$ cat src/rtl/imem_loader_if.sv
// Byte-stream input and instruction-memory write port of the boot loader.
// master = loader side, slave = stream source / memory side.
interface imem_loader_if;
   logic        byte_valid;
   logic [7:0]  byte_data;
   logic        byte_ready;
   logic [31:0] waddr;
   logic [31:0] data_in;
   logic        we;

   modport master (
      input  byte_valid, byte_data,
      output byte_ready, waddr, data_in, we
   );

   modport slave (
      output byte_valid, byte_data,
      input  byte_ready, waddr, data_in, we
   );
endinterface

$ cat src/rtl/imem_loader.sv
// Boot-time program loader: framed byte stream (length, big-endian words, XOR checksum)
// into instruction-memory writes. The core is held in clear until a load succeeds.
module imem_loader #(
   parameter logic [31:0] BASE_ADDR = 32'h0000_0000,
   parameter int unsigned MAX_WORDS = 256,
   parameter int unsigned TIMEOUT   = 1024
) (
   input  logic        clk,
   input  logic        rst,
   input  logic        start,
   imem_loader_if.master bus,
   output logic        cpu_hold,
   output logic        done,
   output logic        err,
   output logic [1:0]  err_code
);

   localparam int unsigned IW = $clog2(MAX_WORDS + 1);
   localparam int unsigned TW = $clog2(TIMEOUT + 1);

   typedef enum logic [2:0] {
      S_IDLE, S_LEN_HI, S_LEN_LO, S_DATA, S_WRITE, S_CSUM, S_DONE, S_ERR
   } state_t;

   state_t          state, next_state;
   logic [15:0]     len;
   logic [15:0]     len_full;
   logic [IW-1:0]   widx;
   logic [1:0]      bidx;
   logic [23:0]     word;
   logic [7:0]      csum;
   logic [TW-1:0]   tcnt;
   logic            acc;
   logic            expired;
   logic            enter_len;

   assign acc       = bus.byte_valid && bus.byte_ready;
   assign len_full  = {len[15:8], bus.byte_data};
   assign expired   = bus.byte_ready && !acc && (tcnt == TW'(TIMEOUT - 1));
   assign enter_len = (next_state == S_LEN_HI) && (state != S_LEN_HI);

   always_ff @(posedge clk) begin
      if (rst) state <= S_IDLE;
      else     state <= next_state;
   end

   always_comb begin
      next_state = state;
      case (state)
         S_IDLE, S_DONE, S_ERR: if (start) next_state = S_LEN_HI;
         S_LEN_HI: if (acc) next_state = S_LEN_LO;
         S_LEN_LO: begin
            if (acc) begin
               if (32'(len_full) > MAX_WORDS) next_state = S_ERR;
               else if (len_full == '0)       next_state = S_CSUM;
               else                           next_state = S_DATA;
            end
         end
         S_DATA:  if (acc && bidx == 2'd3) next_state = S_WRITE;
         S_WRITE: next_state = (32'(widx) + 32'd1 == 32'(len)) ? S_CSUM : S_DATA;
         S_CSUM:  if (acc) next_state = (bus.byte_data == csum) ? S_DONE : S_ERR;
         default: next_state = S_IDLE;
      endcase
      // a stalled stream aborts the frame; any partial word is dropped
      if (expired) next_state = S_ERR;
   end

   always_comb begin
      bus.byte_ready = state inside {S_LEN_HI, S_LEN_LO, S_DATA, S_CSUM};
      bus.we         = (state == S_WRITE);
      done           = (state == S_DONE);
      err            = (state == S_ERR);
      cpu_hold       = (state != S_DONE);
   end

   always_ff @(posedge clk) begin
      if (rst) begin
         len         <= '0;
         widx        <= '0;
         bidx        <= '0;
         word        <= '0;
         csum        <= '0;
         tcnt        <= '0;
         err_code    <= 2'b00;
         bus.waddr   <= BASE_ADDR;
         bus.data_in <= '0;
      end else begin
         if (acc || enter_len)   tcnt <= '0;
         else if (bus.byte_ready) tcnt <= tcnt + TW'(1);

         case (state)
            S_IDLE, S_DONE, S_ERR: begin
               if (state == S_IDLE || start) begin
                  widx     <= '0;
                  bidx     <= '0;
                  csum     <= '0;
                  err_code <= 2'b00;
               end
            end
            S_LEN_HI: if (acc) len[15:8] <= bus.byte_data;
            S_LEN_LO: begin
               if (acc) begin
                  len[7:0] <= bus.byte_data;
                  if (32'(len_full) > MAX_WORDS) err_code <= 2'b01;
               end
            end
            S_DATA: begin
               if (acc) begin
                  word <= {word[15:0], bus.byte_data};
                  csum <= csum ^ bus.byte_data;
                  bidx <= bidx + 2'd1;
                  if (bidx == 2'd3) begin
                     bus.data_in <= {word, bus.byte_data};
                     bus.waddr   <= BASE_ADDR + (32'(widx) << 2);
                  end
               end
            end
            S_WRITE: widx <= widx + IW'(1);
            S_CSUM:  if (acc && bus.byte_data != csum) err_code <= 2'b10;
            default: ;
         endcase

         if (expired) err_code <= 2'b11;
      end
   end

endmodule

$ cat src/flat_wrapper.sv
// flat-port wrapper written by rule: the top's interface ports become plain ports
module imem_loader_flat 
#(
   parameter logic [31:0] BASE_ADDR = 32'h0000_0000,
   parameter int unsigned MAX_WORDS = 256,
   parameter int unsigned TIMEOUT   = 1024
)
  (clk, rst, start, cpu_hold, done, err, err_code, bus_byte_valid, bus_byte_data, bus_byte_ready, bus_waddr, bus_data_in, bus_we);
  imem_loader_if bus_i ();
  input  logic clk;
  input  logic rst;
  input  logic start;
  output logic cpu_hold;
  output logic done;
  output logic err;
  output logic [1:0] err_code;
  input wire logic [$bits(bus_i.byte_valid)-1:0] bus_byte_valid;
  input wire logic [$bits(bus_i.byte_data)-1:0] bus_byte_data;
  output wire logic [$bits(bus_i.byte_ready)-1:0] bus_byte_ready;
  output wire logic [$bits(bus_i.waddr)-1:0] bus_waddr;
  output wire logic [$bits(bus_i.data_in)-1:0] bus_data_in;
  output wire logic [$bits(bus_i.we)-1:0] bus_we;
  assign bus_i.byte_valid = bus_byte_valid;
  assign bus_i.byte_data = bus_byte_data;
  assign bus_byte_ready = bus_i.byte_ready;
  assign bus_waddr = bus_i.waddr;
  assign bus_data_in = bus_i.data_in;
  assign bus_we = bus_i.we;
  imem_loader #(.BASE_ADDR(BASE_ADDR), .MAX_WORDS(MAX_WORDS), .TIMEOUT(TIMEOUT)) u_core (.clk(clk), .rst(rst), .start(start), .bus(bus_i), .cpu_hold(cpu_hold), .done(done), .err(err), .err_code(err_code));
endmodule
$ cat config.mk
export PLATFORM = asap7
export DESIGN_NAME = imem_loader_flat
export DESIGN_NICKNAME = d
export VERILOG_FILES = /design/src/rtl/imem_loader_if.sv /design/src/rtl/imem_loader.sv /design/src/flat_wrapper.sv
export SDC_FILE = /design/constraint.sdc
export NUM_CORES = 1
export LEC_CHECK = 0
export BUFFER_PORTS_ARGS = -buffer_cell BUFx4_ASAP7_75t_R
export CAP_MARGIN = 20
export CORE_MARGIN = 1.5
export CORE_UTILIZATION = 35
export CORNER = BC
export DETAILED_ROUTE_END_ITERATION = 8
export GPL_TIMING_DRIVEN = 0
export PLACE_DENSITY = 0.62
export SLEW_MARGIN = 0
export SYNTH_ARGS = -nofsm -noshare
export SYNTH_HDL_FRONTEND = slang
export SYNTH_SLANG_ARGS = --single-unit
$ cat constraint.sdc
# times in ps, capacitances in fF
create_clock -name clk -period 248 [get_ports clk]
set_input_delay 49.6 -clock clk [delete_from_list [all_inputs] [get_ports clk]]
set_output_delay 49.6 -clock clk [all_outputs]
set_load 0.5 [all_outputs]
==> results of run 1 <==
routing by layer:
layer	vias up	wire length (um)	GRT usage, %
M7	-	0	0
M6	0	0	0
M5	0	48	1.86
M4	56	122	2.05
M3	279	829	11.9
M2	3186	798	15.2
M1	2397	-	-
sequential cells by signal, indices dropped and copies added (netlist names):
signal	cells
u_core.tcnt	11
u_core.state	3
u_core.bus.data_in	32
u_core.word	24
u_core.bidx	2
u_core.err_code	2
u_core.len	16
u_core.widx	9
u_core.bus.waddr	9
u_core.csum	8
worst min-delay path, stage by stage:
cell      delay, ps
BUFx2            10
BUFx4            17
AOI211x1          7
layout make-up:
type / instances / area, um^2 / share of cell area [%]
buffer: 66 / 5.31 / 5.19
tie: 23 / 1.01 / 0.984
timing repair buffer: 72 / 7.19 / 7.03
clock buffer: 28 / 6.52 / 6.37
clock inverter: 4 / 0.365 / 0.356
tap: 112 / 3.27 / 3.19
sequential: 116 / 33.9 / 33.1
multi-input combinational: 385 / 41.0 / 40.1
inverter: 82 / 3.76 / 3.68
worst max-delay path by stage:
stage / slack (ps) / to
2_1_floorplan: 6 / u_core.state[2]$_SDFF_PP0_
3_3_place_gp: -19 / u_core.tcnt[4]$_SDFFE_PP0P_
3_5_place_dp: -18 / u_core.tcnt[9]$_SDFFE_PP0P_
4_1_cts: 0.5 / bus_we
5_1_grt: 0.2 / bus_byte_ready
6_report: 5 / u_core.state[2]$_SDFF_PP0_
power breakdown:
group / leakage, uW / switching (uW) / total (uW) / internal (uW)
sequential: 0.0192 / 18.9 / 757 / 739
combinational: 0.0486 / 129 / 261 / 133
clock: 0.00663 / 331 / 1090 / 759
through the flow:
step | hold WS [ps] | setup TNS (ps)
3_5_place_dp | 46.4 | -174
3_3_place_gp | 45.7 | -173
6_report | 12.9 | 0
5_1_grt | 9.62 | 0
4_1_cts | 10.8 | 0
2_1_floorplan | 44.4 | 0
layout by cell type, fill, tap and decap left out, types with 14 or more instances in the layout:
cell,instances
BUFx3,16
OA21x2,26
DFFHQNx1,113
BUFx10,16
AND3x1,22
NOR2x1,20
NAND2x1,78
TIELOx1,23
BUFx2,57
OR3x1,14
OA211x2,83
AO21x1,35
XOR2x2,15
INVx1,78
BUFx4,59
repair_timing:
action	CTS	global route
cloned	0	0
pin swaps	2	4
endpoints found under the hold margin	1	0
endpoints found under the setup margin	14	15
hold buffers	1	0
resized for setup	6	6
setup buffers	5	8
cells by family (layout without fill, tap and decap cells):
family | count (synthesis) | in the layout
compound gates | 170 | 170
xor+xnor | 24 | 24
buf+inv | 149 | 252
flops | 116 | 116
other cells | 1 | 23
simple gates | 191 | 191
==> flow_summary.toml, run 1 <==
[run_status]
status = "finished, final reports clean"

[cts]
cts_max_path_buffers = 2
cts_buffers = 17
root_buffer = "BUFx4"
clkLatencyLatePin_ps = 61
clkSlewWorstSetupHoldPaths_ps = 12
cts.htree.levels = 4
cts.sinks = 116
cts_tree = "done"

[placed_design]
io_buffers = 58
place.gp.congestion = 0.523
dp.cells = 843
post_dp_cell_area_um2 = 94.1
dp_hpwl_mm = 1.29
dp_slack_ps = -18.4

[synthesis]
yosysSeqAreaShare_pct = 40.3
synth_ff_type = "DFFHQNx1"
ys_top_cells_by_count = "DFFHQNx1 (116), OA211x2 (83), INVx1 (79), NAND2x1 (79), BUFx2 (57)"
ys_types = 47
synthAdderAreaFrac_pct = 0
syn_area_um2 = 83.9
synth_seq_cells = 116
netlist_instances = 651
syn_avg_cell_area_um2 = 0.129
yosys_warnings = 1
synth_compound_area_share_pct = 22.4
synth_comb_area_leader = "compound AO/OA/AOI/OAI gates"
ys_top_cells_by_area = "DFFHQNx1 (40%), OA211x2 (12%), NAND2x1 (8.2%)"
yosysTopAreaCellShare_pct = 40.3
synth_xor_area_share_pct = 4.59
synth-simple-area-share_pct = 21.7
yosysMostFrequentCell = "DFFHQNx1"
ys_async_sr_fraction_pct = 0
synth_area_leader_cell = "DFFHQNx1"

[detailed_routing]
wl_per_cell_um = 2.02
drt_iter0_markers = 122
num_vias = 5918
drc = 0
wirelength_mm = 1.80
drtPass1Iterations = 4
detail-route-antenna-nets = 0
routed_via_density = 6.66

[worst_setup_path]
rr_endpoint = "u_core.state[2]$_SDFF_PP0_"
r2r_start = "u_core.widx[3]$_SDFFE_PP0P_"
required_ps = 300
path_class = "flop to flop"
worstSetupEndpointType = "flop"
ff2ff_setup_slack_ps = 5
cp.depth = 7
critPathLaunchType = "flop"
cp_slowest_cell = "DFFHQNx1"
crit_start = "u_core.widx[3]$_SDFFE_PP0P_"
crit_chain = "OR4x1 -> OR3x1 -> OR4x1 -> NAND3x1 -> AND5x1 -> AO21x1 -> AND2x4"
crit_buf_inv = 0
cp_top_family = "simple AND/OR/NAND/NOR gates"
critical_path_arrival_ps = 295
reg2reg_depth = 7
cp_slowest_stage_delay_ps = 52
critPathMostFrequentCell = "OR4x1"
cp_max_fo = 6

[grt]
grt.total_usage_pct = 6.33
grt_max_degree = 17
grt_pass1_wl_mm = 2.78
grt_overflow_total = 0
grt_pass1_vias = 5458

[power]
ir_drop_mv = 6.34
p_leak_uw = 0.0745
report.power.total_uw = 2110
power_density_mw_per_mm2 = 20600

[floorplanning]
core_area_um2 = 234
start_util_pct = 35.9
io_pins = 83
die_area_um2 = 342
die-width_um = 18.5
num_rows = 56
die_y_um = 18.5

[timing]
setup_ws_ps = 4.98
drv_slew = 0
rsz0062_at_grt = "false"
max_freq_ghz = 4.11
setup_violations = 0
hold_viol = 0
tightest_slew_ps = 66.6
fin_crit_sh_pct = 98.0
clock_skew_ps = 4.19
relSlewSlack_pct = 79.2
finalCriticalPeriod_ps = 243

[layout]
fin_area_um2 = 102
drive_above_1_share_pct = 44.7
final_util_pct = 43.8
nets = 775
diodes = 0
area_growth_pct = 21.9
finalNonFillerCells = 888
fillers = 1156

[flow_run]
max_cap_viol_count = 0

[min_path]
hold_class = "input pin to flop"
min_to = "u_core.widx[7]$_SDFFE_PP0P_"
hold_path_startpoint = "rst"
holdPathStages = 3
(Power assumes the default switching activity.)
==> run 2, diff against run 1 <==
Settings changed: PLACE_DENSITY 0.62 to 0.57.
==> flow_summary.toml, run 2 (synthesized netlist as in run 1, its figures left out) <==
[worst_setup_path]
rr_endpoint = "u_core.state[2]$_SDFF_PP0_"
crit_start = "u_core.widx[4]$_SDFFE_PP0P_"
worstSetupEndpointType = "flop"
cp.depth = 8
cp_max_fo = 9
critical_path_arrival_ps = 296
required_ps = 302
reg2reg_depth = 8
crit_buf_inv = 1
path_class = "flop to flop"
critPathLaunchType = "flop"
ff2ff_setup_slack_ps = 6
cp_slowest_stage_delay_ps = 38
cp_slowest_cell = "DFFHQNx1"
crit_path_end = "u_core.state[2]$_SDFF_PP0_"
critPathMostFrequentCell = "OR4x1"
crit_chain = "BUFx6f -> OR4x1 -> OR3x1 -> OR4x1 -> NAND3x1 -> AND5x1 -> AO21x1 -> AND2x4"
r2r_start = "u_core.widx[4]$_SDFFE_PP0P_"
cp_top_family = "simple AND/OR/NAND/NOR gates"

[grt]
grt_use_m2_pct = 14.6
busiest_layer = "M2"
grt_pass1_vias = 5605
grt_pass1_wl_mm = 2.86
grt_overflow_total = 0
grt_max_degree = 17
use_m4_pct = 1.90
grt.total_usage_pct = 6.54
grtUsagem3_pct = 13.1

[power]
ir_drop_mv = 6.08
power_density_mw_per_mm2 = 19300
p_leak_uw = 0.0744

[cts]
cts_tree = "done"
root_buffer = "BUFx4"
clkSlewWorstSetupHoldPaths_ps = 12
clkLatencyLatePin_ps = 62
cts_buffers = 17
cts_max_path_buffers = 2
cts.htree.levels = 4
cts.sinks = 116

[placed_design]
dp_slack_ps = -21.9
dp_hpwl_mm = 1.37
place.gp.congestion = 0.545
post_dp_cell_area_um2 = 94.1
io_buffers = 58

[layout]
layout_common_cells = "DFFHQNx1 (113), OA211x2 (83), INVx1 (78), NAND2x1 (78), BUFx4 (59)"
fin_area_um2 = 102
area_growth_pct = 21.5
largest_reg_flops = 32
nets = 782
largestRegisters = "u_core.bus.data_in (32), u_core.word (24), u_core.len (16)"
drive_above_1_share_pct = 45.2
regMostFlops = "u_core.bus.data_in"
layout_commonest_cell = "DFFHQNx1"
final_util_pct = 43.7
diodes = 0

[detailed_routing]
drc = 0
detail-route-antenna-nets = 0
drt_iter0_markers = 146
num_vias = 6004
drtPass1Iterations = 4
wl_per_cell_um = 2.08
routed_via_density = 6.71
wirelength_mm = 1.87

[timing]
max_freq_ghz = 4.13
setup_ws_ps = 6.00
hold_slack_ps = 10.8
hold_viol = 0
clock_skew_ps = 3.85
drv_slew = 0
fin_crit_sh_pct = 97.6
finalCriticalPeriod_ps = 242
setup_violations = 0
tightest_slew_ps = 59.8
relSlewSlack_pct = 81.3

[floorplanning]
die_area_um2 = 342
start_util_pct = 35.9
die_y_um = 18.5
io_pins = 83
num_rows = 56
die-width_um = 18.5
core_area_um2 = 234

[flow_run]
max_cap_viol_count = 0

[run_status]
status = "finished, final reports clean"

[min_path]
hold_class = "input pin to flop"
## run 2: cell types whose count changed in the layout (fill, tap and decap cells not counted)
cell	before	now
BUFx3	16	22
BUFx12	5	3
BUFx24	4	2
INVx3	3	5
BUFx2	57	58
BUFx6f	7	8
INVx8	0	1
## run 2: how the worst min path moves through the flow
stage	start	endpoint	slack, ps	cells past startpoint
6_report	rst	u_core.widx[7]$_SDFFE_PP0P_	11	3
2_1_floorplan	u_core.err_code[0]$_SDFFE_PP0P_	u_core.err_code[0]$_SDFFE_PP0P_	44	2
4_1_cts	rst	u_core.widx[7]$_SDFFE_PP0P_	9	3
5_1_grt	rst	u_core.widx[7]$_SDFFE_PP0P_	9	3
3_3_place_gp	u_core.err_code[0]$_SDFFE_PP0P_	u_core.err_code[0]$_SDFFE_PP0P_	46	2
3_5_place_dp	u_core.err_code[0]$_SDFFE_PP0P_	u_core.err_code[0]$_SDFFE_PP0P_	46	2
## run 2: layout make-up
cell class / instances / area (um^2)
buffer: 66 / 5.31
clock buffer: 25 / 5.25
clock inverter: 7 / 0.627
fill: 1192 / 132
inverter: 82 / 3.79
multi-input combinational: 385 / 41.0
sequential: 116 / 33.9
tap: 112 / 3.27
tie: 23 / 1.01
timing repair buffer: 79 / 7.86
## run 2: timing repair
item                                    in CTS  in global routing
endpoints found under the setup margin      14                 14
setup buffers                                7                 13
pin swaps                                    2                  4
gates cloned                                 0                  0
hold endpoints to repair                     1                  0
resized for setup                           10                  3
hold buffers                                 1                  0
## run 2: worst reg2reg max path, delay by kind of cell, from the launching register on
kind,cells,stage delay [ps]
AND/OR/NAND/NOR,6,158
flip-flops,1,38
AO/OA/AOI/OAI,1,19
buffers and inverters,1,19
## run 2: power breakdown
group | switching (uW) | leakage [uW] | total (uW) | internal, uW
Combinational | 132 | 0.0496 | 269 | 137
Clock | 327 | 0.00550 | 938 | 610
Sequential | 18.5 | 0.0192 | 757 | 739
Total | 478 | 0.0744 | 1960 | 1490
## run 2: metal layers
metal | wire (um) | share of wire [%]
M3 | 929 | 50
M5 | 61 | 3.3
M7 | 0 | 0
M2 | 751 | 40
M4 | 122 | 6.5
M6 | 0 | 0
## run 2: per-stage QoR
stage	total power, uW	cells	TNS (ps)
after floorplan	992	673	0
after global placement	1030	843	-213
after detailed placement	1030	843	-206
after CTS	1960	883	-0.172
after global routing	2010	895	-0.343
final	1960	895	0
==> run 3, diff against run 2 <==
Settings changed: RECOVER_POWER from default to 100.
==> flow_summary.toml, run 3 (synthesized netlist as in run 1, its figures left out) <==
[detailed_routing]
num_vias = 6002
wl_per_cell_um = 2.08
wirelength_mm = 1.86
wl_m3_um = 927
detail-route-antenna-nets = 0
wl_m4_um = 123
drtPass1Iterations = 4
routed_via_density = 6.71
drt_iter0_markers = 139
wl_m2_um = 750
drc = 0

[layout]
fillers = 1191
final_util_pct = 43.6
regMostFlops = "u_core.bus.data_in"
area_growth_pct = 21.3
nets = 782
drive_above_1_share_pct = 45.0
largest_reg_flops = 32
largestRegisters = "u_core.bus.data_in (32), u_core.word (24), u_core.len (16)"
diodes = 0
layout_commonest_cell = "DFFHQNx1"
layout_common_cells = "DFFHQNx1 (113), OA211x2 (83), INVx1 (79), NAND2x1 (78), BUFx2 (63)"

[grt]
grt_pass1_wl_mm = 2.86
grt_max_degree = 17
grt_pass1_vias = 5605
grt_overflow_total = 0
grt.total_usage_pct = 6.54

[placed_design]
place.gp.congestion = 0.545
io_buffers = 58
dp_hpwl_mm = 1.37

[timing]
setup_violations = 0
clock_skew_ps = 3.55
relSlewSlack_pct = 81.5
drv_slew = 0
fin_crit_sh_pct = 99.5
hold_slack_ps = 11.1
max_freq_ghz = 4.05
tightest_slew_ps = 59.3
hold_viol = 0
finalCriticalPeriod_ps = 247

[worst_setup_path]
cp_slowest_stage_delay_ps = 44
crit_chain = "BUFx2 -> BUFx2 -> BUFx3 -> OR3x4 -> OAI22x1 -> AO211x2 -> OR5x1 -> BUFx6f -> AND4x2"
path_class = "flop to flop"
cp_slowest_cell = "DFFHQNx1"
worstSetupEndpointType = "flop"
crit_buf_inv = 4
cp_max_fo = 10
critPathLaunchType = "flop"
critPathMostFrequentCell = "BUFx2"
critical_path_arrival_ps = 299
required_ps = 300
cp_top_family = "simple AND/OR/NAND/NOR gates"

[power]
power_density_mw_per_mm2 = 19300
p_leak_uw = 0.0739
ir_drop_mv = 6.08

[floorplanning]
die-width_um = 18.5
core_area_um2 = 234
num_rows = 56
start_util_pct = 35.9
io_pins = 83
die_y_um = 18.5
die_area_um2 = 342

[cts]
cts.sinks = 116
cts.htree.levels = 4
root_buffer = "BUFx4"
cts_max_path_buffers = 2
clkLatencyLatePin_ps = 62
clkSlewWorstSetupHoldPaths_ps = 12
cts_tree = "done"
cts_buffers = 17

[run_status]
status = "finished, final reports clean"

[flow_run]
max_cap_viol_count = 0

[min_path]
hold_class = "input pin to flop"
-- run 3: cell count changes in the layout (fill, tap and decap cells not counted) --
cell    previous run  this run
INVx1             78        79
BUFx2             58        63
AO21x1            35        36
INVx2              1         0
BUFx6f             8         7
BUFx3             22        18
AO21x2             1         0
-- run 3: report_power, final --
| group | internal, uW | leakage, uW | switching, uW |
|---|---|---|---|
| Combinational | 136 | 0.0492 | 131 |
| Sequential | 739 | 0.0192 | 18.4 |
| Clock | 610 | 0.00550 | 328 |
| Total | 1480 | 0.0739 | 477 |
-- run 3: cell type report --
cell class / instances / area, um^2 / area share [%]
Buffer: 66 / 5.21 / 5.11
Clock buffer: 25 / 5.25 / 5.16
Clock inverter: 7 / 0.627 / 0.616
Inverter: 82 / 3.78 / 3.71
Multi-Input combinational cell: 385 / 41.0 / 40.3
Sequential cell: 116 / 33.9 / 33.3
Tap cell: 112 / 3.27 / 3.21
Tie cell: 23 / 1.01 / 0.988
Timing Repair Buffer: 79 / 7.83 / 7.69
-- run 3: timing repair --
item,4_1_cts,5_1_grt
hold buffers,1,0
cloned,0,0
setup buffers,7,13
hold endpoints to repair,1,0
pin swaps,2,4
resized for setup,10,3
setup endpoints to repair,14,14
-- run 3: through the flow --
stage / TNS (ps) / power [uW] / instance area, um^2 / cells / setup slack [ps]
after CTS: -0.172 / 1960 / 101 / 883 / -0.172
after floorplan: 0 / 992 / 84.9 / 673 / 5.56
final: 0 / 1960 / 102 / 895 / 1.28
after global routing: -1.51 / 2010 / 102 / 895 / -0.414
after detailed placement: -206 / 1030 / 94.1 / 843 / -21.9
after global placement: -213 / 1030 / 94.1 / 843 / -22.7
-- run 3: worst register-to-register path, stage by stage (launching register included) --
cell	delay [ps]
DFFHQNx1	44
BUFx2	25
BUFx2	18
BUFx3	14
OR3x4	36
OAI22x1	12
AO211x2	24
OR5x1	21
BUFx6f	18
AND4x2	25
-- run 3: final timing paths --
kind / startpoint / endpoint / slack, ps / depth (start not counted)
setup / recovery: u_core.state[2]$_SDFF_PP0_ / u_core.tcnt[6]$_SDFFE_PP0P_ / 1 / 9
hold / removal: rst / u_core.widx[7]$_SDFFE_PP0P_ / 11 / 3
setup reg to reg: u_core.state[2]$_SDFF_PP0_ / u_core.tcnt[6]$_SDFFE_PP0P_ / 1 / 9
hold reg to reg: u_core.err_code[0]$_SDFFE_PP0P_ / u_core.err_code[0]$_SDFFE_PP0P_ / 46 / 2
-- run 3: per-layer routing --
metal  share of wire [%]  GRT usage [%]  up-vias
M1                     -              -     2411
M2                    40           14.6     3233
M3                    50           13.1      285
M4                   6.6           1.90       73
M5                   3.3           2.20        0
M6                     0              0        0
M7                     0              0        -
